`src/rtl/rle_sched_pkg.sv`:
```
// Shared types for the rle job scheduler: FSM states, completion status codes,
// the host descriptor layout and the size screen applied before launch.
// Pure declarations; no clocked logic lives here.
package rle_sched_pkg;

    // Scheduler FSM encoding.
    typedef enum logic [1:0] {
        SCH_IDLE   = 2'd0,
        SCH_LAUNCH = 2'd1,
        SCH_WAIT   = 2'd2,
        SCH_REPORT = 2'd3
    } sched_state_e;

    // Completion status reported back to the host.
    typedef enum logic [1:0] {
        ST_OK       = 2'd0,
        ST_ZERO     = 2'd1,
        ST_OVERSIZE = 2'd2,
        ST_TIMEOUT  = 2'd3
    } cmp_status_e;

    // Host frame descriptor, 100 bits.
    typedef struct packed {
        logic [31:0] addr;
        logic [31:0] size;
        logic [31:0] rle_addr;
        logic [3:0]  tag;
    } desc_t;

    localparam int DESC_W = $bits(desc_t);

    // Decide whether a job may be launched. ST_OK means "launch it"; any
    // other code is the final status of a job that never reaches the engine.
    function automatic cmp_status_e screen_size(input logic [31:0] size,
                                                input logic [31:0] max_size);
        cmp_status_e res;
        res = ST_OK;
        if (size == 32'd0) begin
            res = ST_ZERO;
        end else if (size > max_size) begin
            res = ST_OVERSIZE;
        end
        return res;
    endfunction

endpackage

```
`src/rtl/rle_desc_fifo.sv`:
```
// Descriptor queue: DEPTH-entry FIFO of WIDTH-bit words, head word shown on pop_data.
// Latency: a word pushed at edge T is visible at the head from cycle T+1.
// Backpressure: a push while full is dropped (caller gates on !full); pop while empty is ignored.
module rle_desc_fifo #(
    parameter int DEPTH = 4,
    parameter int WIDTH = 100
) (
    input  logic                     clk,
    input  logic                     nreset,
    input  logic                     push,
    input  logic [WIDTH-1:0]         push_data,
    input  logic                     pop,
    output logic [WIDTH-1:0]         pop_data,
    output logic                     full,
    output logic                     empty,
    output logic [$clog2(DEPTH):0]   count
);

    localparam int AW = $clog2(DEPTH);

    logic [WIDTH-1:0] mem [DEPTH];
    logic [AW:0]      wr_ptr;
    logic [AW:0]      rd_ptr;
    logic             do_push;
    logic             do_pop;

    // Pointers carry one extra wrap bit so full and empty are distinguishable.
    assign empty    = (wr_ptr == rd_ptr);
    assign full     = (wr_ptr[AW] != rd_ptr[AW]) && (wr_ptr[AW-1:0] == rd_ptr[AW-1:0]);
    assign count    = wr_ptr - rd_ptr;
    assign do_push  = push & ~full;
    assign do_pop   = pop & ~empty;
    assign pop_data = mem[rd_ptr[AW-1:0]];

    // Advance the wrapping pointers on accepted push/pop.
    always_ff @(posedge clk or negedge nreset) begin
        if (!nreset) begin
            wr_ptr <= '0;
            rd_ptr <= '0;
        end else begin
            if (do_push) begin
                wr_ptr <= wr_ptr + 1'b1;
            end
            if (do_pop) begin
                rd_ptr <= rd_ptr + 1'b1;
            end
        end
    end

    // Storage needs no reset: the pointers define which entries are live.
    always_ff @(posedge clk) begin
        if (do_push) begin
            mem[wr_ptr[AW-1:0]] <= push_data;
        end
    end

endmodule

```
`src/rtl/rle_job_scheduler.sv`:
```
// Queues host descriptors and runs them one at a time on the rle engine via start/done.
// Latency: push at edge T -> rle_start in cycle T+2; done in cycle D -> cmp_valid in D+1.
// Backpressure: job_ready low while queue full or engine hung; completion held until cmp_ready.
module rle_job_scheduler
    import rle_sched_pkg::*;
#(
    parameter int DEPTH          = 4,
    parameter int MAX_MSG_SIZE   = 255,
    parameter int TIMEOUT_CYCLES = 4096
) (
    input  logic                     clk,
    input  logic                     nreset,
    input  logic                     job_valid,
    output logic                     job_ready,
    input  logic [31:0]              job_msg_addr,
    input  logic [31:0]              job_msg_size,
    input  logic [31:0]              job_rle_addr,
    input  logic [3:0]               job_tag,
    output logic                     rle_start,
    output logic [31:0]              rle_message_addr,
    output logic [31:0]              rle_message_size,
    output logic [31:0]              rle_rle_addr,
    input  logic                     rle_done,
    input  logic [31:0]              rle_size,
    output logic                     cmp_valid,
    input  logic                     cmp_ready,
    output logic [3:0]               cmp_tag,
    output logic [1:0]               cmp_status,
    output logic [31:0]              cmp_rle_size,
    output logic                     busy,
    output logic                     engine_hung,
    output logic [$clog2(DEPTH):0]   queue_count
);

    localparam logic [1:0]  S_IDLE   = SCH_IDLE;
    localparam logic [1:0]  S_LAUNCH = SCH_LAUNCH;
    localparam logic [1:0]  S_WAIT   = SCH_WAIT;
    localparam logic [1:0]  S_REPORT = SCH_REPORT;

    localparam int          WD_W     = $clog2(TIMEOUT_CYCLES + 1);
    localparam logic [WD_W-1:0] WD_LIMIT = WD_W'(TIMEOUT_CYCLES - 1);
    localparam logic [31:0] MAX_SIZE = 32'(MAX_MSG_SIZE);

    logic [1:0]         state;
    desc_t              job_q;
    logic [WD_W-1:0]    wd_cnt;
    logic               hung_q;
    logic               turnaround;
    logic [1:0]         cmp_status_q;
    logic [31:0]        cmp_size_q;

    desc_t              in_desc;
    desc_t              head;
    logic [DESC_W-1:0]  head_dat;
    cmp_status_e        head_screen;
    logic               fifo_full;
    logic               fifo_empty;
    logic               push_ok;
    logic               pop_ok;

    assign in_desc.addr     = job_msg_addr;
    assign in_desc.size     = job_msg_size;
    assign in_desc.rle_addr = job_rle_addr;
    assign in_desc.tag      = job_tag;

    assign job_ready   = ~fifo_full & ~hung_q;
    assign push_ok     = job_valid & job_ready;

    // A hung engine freezes the queue; the single turnaround cycle after
    // each completion keeps done-to-next-start at a fixed four cycles.
    assign pop_ok      = (state == S_IDLE) & ~fifo_empty & ~hung_q & ~turnaround;

    assign head        = desc_t'(head_dat);
    assign head_screen = screen_size(head.size, MAX_SIZE);

    rle_desc_fifo #(
        .DEPTH (DEPTH),
        .WIDTH (DESC_W)
    ) u_fifo (
        .clk       (clk),
        .nreset    (nreset),
        .push      (push_ok),
        .push_data (in_desc),
        .pop       (pop_ok),
        .pop_data  (head_dat),
        .full      (fifo_full),
        .empty     (fifo_empty),
        .count     (queue_count)
    );

    // Job FSM: pop and screen in IDLE, pulse start, wait for done, hold the record.
    always_ff @(posedge clk or negedge nreset) begin
        if (!nreset) begin
            state        <= S_IDLE;
            job_q        <= '0;
            turnaround   <= 1'b0;
            cmp_status_q <= '0;
            cmp_size_q   <= '0;
        end else begin
            case (state)
                S_IDLE: begin
                    turnaround <= 1'b0;
                    if (pop_ok) begin
                        job_q      <= head;
                        cmp_size_q <= '0;
                        if (head_screen == ST_OK) begin
                            state <= S_LAUNCH;
                        end else begin
                            cmp_status_q <= head_screen;
                            state        <= S_REPORT;
                        end
                    end
                end
                S_LAUNCH: begin
                    // done is still high from the previous job here, so it is not looked at.
                    state <= S_WAIT;
                end
                S_WAIT: begin
                    if (rle_done) begin
                        cmp_status_q <= ST_OK;
                        cmp_size_q   <= rle_size;
                        state        <= S_REPORT;
                    end else if (wd_cnt == WD_LIMIT) begin
                        cmp_status_q <= ST_TIMEOUT;
                        cmp_size_q   <= '0;
                        state        <= S_REPORT;
                    end
                end
                S_REPORT: begin
                    if (cmp_ready) begin
                        cmp_status_q <= '0;
                        cmp_size_q   <= '0;
                        turnaround   <= 1'b1;
                        state        <= S_IDLE;
                    end
                end
                default: begin
                    state <= S_IDLE;
                end
            endcase
        end
    end

    // Watchdog: cleared as the job launches, counts every cycle spent waiting.
    always_ff @(posedge clk or negedge nreset) begin
        if (!nreset) begin
            wd_cnt <= '0;
        end else if (state == S_LAUNCH) begin
            wd_cnt <= '0;
        end else if (state == S_WAIT) begin
            wd_cnt <= wd_cnt + 1'b1;
        end
    end

    // Sticky hung flag: set on a watchdog expiry without done, cleared only by reset.
    always_ff @(posedge clk or negedge nreset) begin
        if (!nreset) begin
            hung_q <= 1'b0;
        end else if ((state == S_WAIT) && !rle_done && (wd_cnt == WD_LIMIT)) begin
            hung_q <= 1'b1;
        end
    end

    assign rle_start        = (state == S_LAUNCH);
    assign rle_message_addr = job_q.addr;
    assign rle_message_size = job_q.size;
    assign rle_rle_addr     = job_q.rle_addr;

    assign cmp_valid        = (state == S_REPORT);
    assign cmp_tag          = cmp_valid ? job_q.tag : 4'd0;
    assign cmp_status       = cmp_status_q;
    assign cmp_rle_size     = cmp_size_q;

    assign busy             = (state != S_IDLE) | ~fifo_empty;
    assign engine_hung      = hung_q;

endmodule

```
`config.mk`:
```
export PLATFORM = asap7
export DESIGN_NAME = rle_job_scheduler
export DESIGN_NICKNAME = d
export VERILOG_FILES = /design/src/rtl/rle_sched_pkg.sv /design/src/rtl/rle_desc_fifo.sv /design/src/rtl/rle_job_scheduler.sv
export SDC_FILE = /design/constraint.sdc
export NUM_CORES = 1
export LEC_CHECK = 0
export BUFFER_PORTS_ARGS = -buffer_cell BUFx2_ASAP7_75t_R
export CAP_MARGIN = 10
export CORE_MARGIN = 2.5
export CORE_UTILIZATION = 54
export CORNER = BC
export DETAILED_ROUTE_END_ITERATION = 8
export PLACE_DENSITY = 0.83
export REMOVE_ABC_BUFFERS = 1
export SKIP_CTS_REPAIR_TIMING = 1
export SLEW_MARGIN = 20
export SYNTH_ARGS = -nofsm -noshare
export SYNTH_HDL_FRONTEND = slang
export SYNTH_SLANG_ARGS = --single-unit
```
`constraint.sdc`:
```
# times in ps, capacitances in fF
create_clock -name clk -period 270 [get_ports clk]
set_clock_uncertainty 20 [all_clocks]
set_input_delay 27 -clock clk [delete_from_list [all_inputs] [get_ports clk]]
set_output_delay 27 -clock clk [all_outputs]
set_load 2 [all_outputs]
```
==> out/results.txt, run 1 <==
Delay-heaviest family, CP: compound AO/OA/AOI/OAI gates
Min-delay worst type: input pin to flop
Synth-to-layout area growth: 36.5%
Register bit total from synthesis: 557
Share of cells above drive strength 1: 46.5%
Post-synthesis cell area: 361 sq um
CTS Buf Count: 28
Static leakage power: 0.303 uW
DRC Markers: 0
WS Path Type: flop to flop
Clock Path Buffers: 3
Cell Area, Placed: 390 sq um
Worst Path Buf+Inv: 3
Worst VDD drop: 14.4 mV
DIE HEIGHT: 30.8 um
Pin count of the biggest net entering global routing: 113
Slew margin rel.: 34.1%
CP peak stage delay: 58 ps
CTS tree: built
DP HPWL: 5620 um
Pwr dens: 40,500 nW/um^2
Register area share after synthesis: 48.9%
Design area: 492 sq um
Dpl cells: 3,273
Max Cap Viol: 0
Mapped Cells: 2,757
Critical path launch point type: flop
GRT Total Usage: 9.32%
Post-route antenna net violation count: 0
Clock slew at reported path FFs: 14 ps
Final Util: 75.3%
Area of the die: 951 sq um
Unrepaired setup endpoints after global routing: true
GPL Wtd Cong: 0.557
Min Tclk post-route: 311 ps
Most frequent cell on the critical path: BUFx6f
Initial core utilization: 55.2%
Hold Crit Depth: 6
Fmax: 3220 MHz
Synth top area share: 32.3%
Drt pass-1 iters: 4
Port-buffer cells: 278
Max FO, Critical Path: 96
Wire length per cell: 2.57 um
Slowest cell on crit path: OA211x2
CP arrival: 361 ps
Largest cells by area after synthesis: DFFHQNx1 32%, DFFASRHQNx1 17%, AO21x1 10%
Diode count: 0
Insertion delay to the later sink of the worst-skew pair: 80 ps
M2 wire length: 3220 um
Tcrit/Tclk final: 115%
Worst slew pin tran: 211 ps
Setup Total Neg Slack: -4484 ps
First-pass GRT wire length: 11,800 um
Setup violators final: 472
Final Non-Filler Cells: 4,164
Die Wd: 30.8 um
Vias in the first global route: 22,100
Mean Syn Cell Area: 0.131 sq um
Unique masters post-synth: 33
Critical Path Stages: 6
Cell taking the most area after synthesis: DFFHQNx1
Crit-path cells: BUFx6f, BUFx6f, BUFx12f, OA211x2, OR3x1, OA21x2
Worst EP required: 320 ps
M3 WL post-DR: 5560 um
1st-iter DRT viols: 765
Grt ovf: 0
Top Ports: 279
Final worst slack: -41.0 ps
Clock sink count: 557
Row count: 94
YS warnings: 1
Final net count: 4,044
M4 routed WL: 1570 um
Core area: 654 sq um
Total power: 19,900 uW
Htree depth: 1
Vias: 30,100
CP endpoint kind: flop
Fin. Hold Viols: 0
Most common cell after layout, fill and taps aside: BUFx2
Reg2Reg Depth: 6
Via-to-Cell Ratio: 7.24
CTS Root Buffer Type: BUFx8
Commonest non-fill, non-tap cells in the layout: 975 x BUFx2, 426 x AO21x1, 400 x DFFHQNx1, 343 x INVx1, 245 x NOR2x1
Fin. max-slew vios: 0
Failing checks: negative setup slack
Final WL: 10,700 um
Status: complete, but fails checks
## through the flow
step | setup WS, ps | hold slack (ps)
2_1_floorplan | -1437 | -9.90
4_1_cts | -41.7 | -66.3
3_3_place_gp | -19.9 | 19.7
3_5_place_dp | -22.6 | 18.6
6_report | -41.0 | 1.72
5_1_grt | -39.5 | -1.63
## cells in the mapped netlist
cell type / number
XNOR2x2: 6
DFFHQNx1: 400
AOI21x1: 4
FAx1: 1
XOR2x2: 5
BUFx3: 6
NOR2x1: 407
DFFASRHQNx1: 157
INVx2: 1
OA211x2: 197
BUFx6f: 3
INVx1: 344
BUFx12f: 2
OR2x2: 23
BUFx4f: 1
AND2x2: 16
OAI21x1: 13
OR3x1: 101
NOR3x1: 1
BUFx2: 275
AO32x1: 37
AO21x1: 426
OR4x1: 18
AND4x1: 1
NAND3x1: 2
OA21x2: 99
NAND2x1: 193
OR3x2: 1
OR5x1: 5
AO22x1: 1
TIEHIx1: 1
AND3x1: 7
OAI22x1: 3
## power breakdown
group	switching [uW]	internal (uW)
Combinational	4730	5670
Clock	1110	1200
Sequential	1300	5920
## cell families (layout without fill, tap and decap cells)
logic type | count (synthesis) | in the layout | share of synthesized area (%)
adder cells (fa/ha/maj) | 1 | 1 | 0.0566
AO/OA/AOI/OAI | 780 | 780 | 21.4
XOR/XNOR | 11 | 11 | 0.489
other | 1 | 157 | 0.0121
AND/OR/NAND/NOR | 775 | 778 | 19.0
buffers and inverters | 632 | 1644 | 10.2
flip-flops | 557 | 557 | 48.9
## path summary, 6_finish.rpt
| check | start | end | slack [ps] |
|---|---|---|---|
| worst max-delay path | u_fifo.rd_ptr[1] | rle_rle_addr[16] | -41 |
| worst min-delay path | job_msg_size[12] | u_fifo.mem[0][48] | 2 |
| worst max register to register | u_fifo.rd_ptr[1] | rle_rle_addr[16] | -41 |
| worst min register to register | job_q[3] | job_q[3] | 22 |
| max in group asynchronous | nreset | rle_message_size[27] | 148 |
| min in group asynchronous | nreset | rle_rle_addr[13] | 5 |
## cell type report
type / instances / area, sq um
Sequential cell: 557 / 176
Fill cell: 2346 / 162
Multi-Input combinational cell: 1570 / 159
Timing Repair Buffer: 1247 / 116
Inverter: 345 / 15.2
Clock buffer: 43 / 11.3
Tap cell: 236 / 6.88
Tie cell: 157 / 6.87
Clock inverter: 9 / 0.758
## sequential cells by signal, indices dropped and copies added, names as in the netlist, 3 cells and up
| signal | cells |
|---|---|
| cmp_rle_size | 32 |
| job_q | 4 |
| u_fifo.rd_ptr | 3 |
| u_fifo.wr_ptr | 3 |
| rle_rle_addr | 32 |
| rle_message_size | 32 |
| wd_cnt | 13 |
| rle_message_addr | 32 |
| u_fifo.mem | 400 |
## worst reg2reg max path, delay by kind of cell (launching register included)
kind | cells | stage delay, ps
flip-flops | 1 | 52
buffers and inverters | 3 | 67
AND/OR/NAND/NOR | 1 | 28
AO/OA/AOI/OAI | 2 | 140
## layer usage
metal / vias to the layer above / global-route usage [%] / part of all wire [%]
M1: 11000 / - / -
M2: 16100 / 21.0 / 30
M3: 2698 / 18.4 / 52
M4: 305 / 3.68 / 15
M5: 0 / 2.43 / 3.3
M6: 0 / 0 / 0
M7: - / 0 / 0
No activity file was read; power rests on OpenSTA's default activity.
==> inputs of run 2 (changes only) <==
- CORE_MARGIN: 2.5 -> 1
- CORE_UTILIZATION: 54 -> 52
- PLACE_DENSITY: 0.83 -> 0.81
==> run 2 against run 1 <==
Net effect:
- the flow still finishes with violations (negative setup slack)
- critical path type unchanged
- clock-buffer cell count down 2
- combinational power about the same
- maximum frequency down 2.2%
- register-to-register slack worse by 7 ps
- non-clock buffer count unchanged
- via count down 1.0%
- total power up 1.4%
- final cell count up 0.14%
- sequential share of layout area down 0.65 points
- highest routed layer is now M6
- utilization down 2.5 points
- design area up 1.9%
- die area down 16%
==> out/results.txt, run 2 (synthesized netlist as in run 1, its figures left out) <==
Setup Total Neg Slack: -11,450 ps
Grt ovf: 0
Slew margin rel.: 45.5%
Critical path launch point type: flop
CTS Buf Count: 28
DP HPWL: 5330 um
Setup violators final: 544
Insertion delay to the later sink of the worst-skew pair: 80 ps
Initial core utilization: 52.4%
Area of the die: 803 sq um
DRC Markers: 0
Fmax: 3140 MHz
Vias: 29,800
Diode count: 0
First-pass GRT wire length: 11,400 um
Final WL: 9960 um
GPL Wtd Cong: 0.568
Delay-heaviest family, CP: buffers and inverters
Drt pass-1 iters: 4
Pwr dens: 40,300 nW/um^2
Slowest cell on crit path: DFFASRHQNx1
Worst VDD drop: 13.7 mV
Clock sink count: 557
DIE HEIGHT: 28.3 um
Final worst slack: -48.1 ps
Min-delay worst type: input pin to async pin
Routing usage on M4: 2.56%
Largest register FFs: 400
CTS tree: built
Row count: 97
Crit-path cells: BUFx3, BUFx6f, XOR2x2, OR3x1, BUFx3, AND3x4, AND3x4, BUFx3, BUFx24, NOR2x1, AO21x1
Fin. Hold Viols: 0
Unrepaired setup endpoints after global routing: true
Top Usage Layer GRT: M2
1st-iter DRT viols: 774
CP endpoint kind: flop
Max FO, Critical Path: 39
Failing checks: negative setup slack
CTS Root Buffer Type: BUFx8
Wire length per cell: 2.39 um
Clock slew at reported path FFs: 18 ps
Min Tclk post-route: 318 ps
WS Path Type: flop to flop
Fin. max-slew vios: 0
Static leakage power: 0.315 uW
Worst slew pin tran: 174 ps
Max Cap Viol: 0
Commonest non-fill, non-tap cells in the layout: 959 x BUFx2, 426 x AO21x1, 400 x DFFHQNx1, 342 x INVx1, 265 x NOR2x2
Tcrit/Tclk final: 118%
Worst EP required: 319 ps
CP arrival: 367 ps
Min Hold Slack: 1.72 ps
CP peak stage delay: 47 ps
Die Wd: 28.3 um
Htree depth: 1
GR Util M2: 25.6%
Top Ports: 279
Via-to-Cell Ratio: 7.15
Pin count of the biggest net entering global routing: 70
Worst Path Buf+Inv: 5
Synth-to-layout area growth: 39.0%
Reg2Reg Depth: 11
Most frequent cell on the critical path: BUFx3
Share of cells above drive strength 1: 49.0%
Port-buffer cells: 278
Critical Path Stages: 11
M3 GRT Util: 21.8%
Post-route antenna net violation count: 0
Most common cell after layout, fill and taps aside: BUFx2
Clock Path Buffers: 3
Status: complete, but fails checks
Vias in the first global route: 22,500
Core area: 689 sq um
Final net count: 4,043
GRT Total Usage: 10.7%
[run 2: cell types whose count changed in the layout (fill, tap and decap cells not counted), moves of 16 or more]
cell / before / now
BUFx2: 975 / 959
NOR2x2: 162 / 265
NOR2x1: 245 / 142
BUFx12f: 69 / 97
[run 2: final cells by class]
| class | count | area [sq um] |
|---|---|---|
| Sequential cell | 557 | 176 |
| Tap cell | 243 | 7.09 |
| Timing Repair Buffer | 1247 | 119 |
| Fill cell | 2542 | 187 |
| Clock buffer | 41 | 11.0 |
| Inverter | 345 | 15.1 |
| Multi-Input combinational cell | 1569 | 164 |
| Tie cell | 157 | 6.87 |
| Clock inverter | 11 | 1.41 |
[run 2: path summary, 6_finish.rpt]
path / startpoint / end / slack [ps]
max: u_fifo.rd_ptr[1] / u_fifo.mem[0][72] / -48
min: nreset / rle_message_size[11] / 2
max reg2reg: u_fifo.rd_ptr[1] / u_fifo.mem[0][72] / -48
min reg2reg: job_q[1] / job_q[1] / 22
max in group asynchronous: nreset / u_fifo.wr_ptr[2] / 164
min in group clk: job_msg_addr[7] / u_fifo.mem[3][75] / 2
[run 2: power by group]
group	switching, uW	internal (uW)	total [uW]
combinational	4750	5850	10600
clock	1120	1170	2300
sequential	1390	5920	7310
[run 2: tightest hold or removal path, cell delays in order]
cell	delay (ps)
BUFx2	10
BUFx2	11
BUFx2	11
BUFx2	11
BUFx3	18
BUFx3	26
[run 2: per-stage QoR]
stage | cell area [sq um] | worst slack [ps] | total power (uW) | utilization (%) | cells
final | 501 | -48.1 | 20200 | 72.8 | 4170
after global routing | 501 | -43.6 | 20700 | 72.8 | 4170
after global placement | 394 | -15.4 | 15200 | 57.1 | 3308
after detailed placement | 394 | -18.5 | 15400 | 57.1 | 3308
after CTS | 406 | -34.6 | 17600 | 58.9 | 3360
after floorplan | 346 | -1437 | 13700 | - | 2626
[run 2: routing by layer]
layer | routed length, um | share of wire, %
M7 | 0 | 0
M6 | 13 | 0.13
M5 | 245 | 2.5
M4 | 1320 | 13
M3 | 5270 | 53
M2 | 3120 | 31
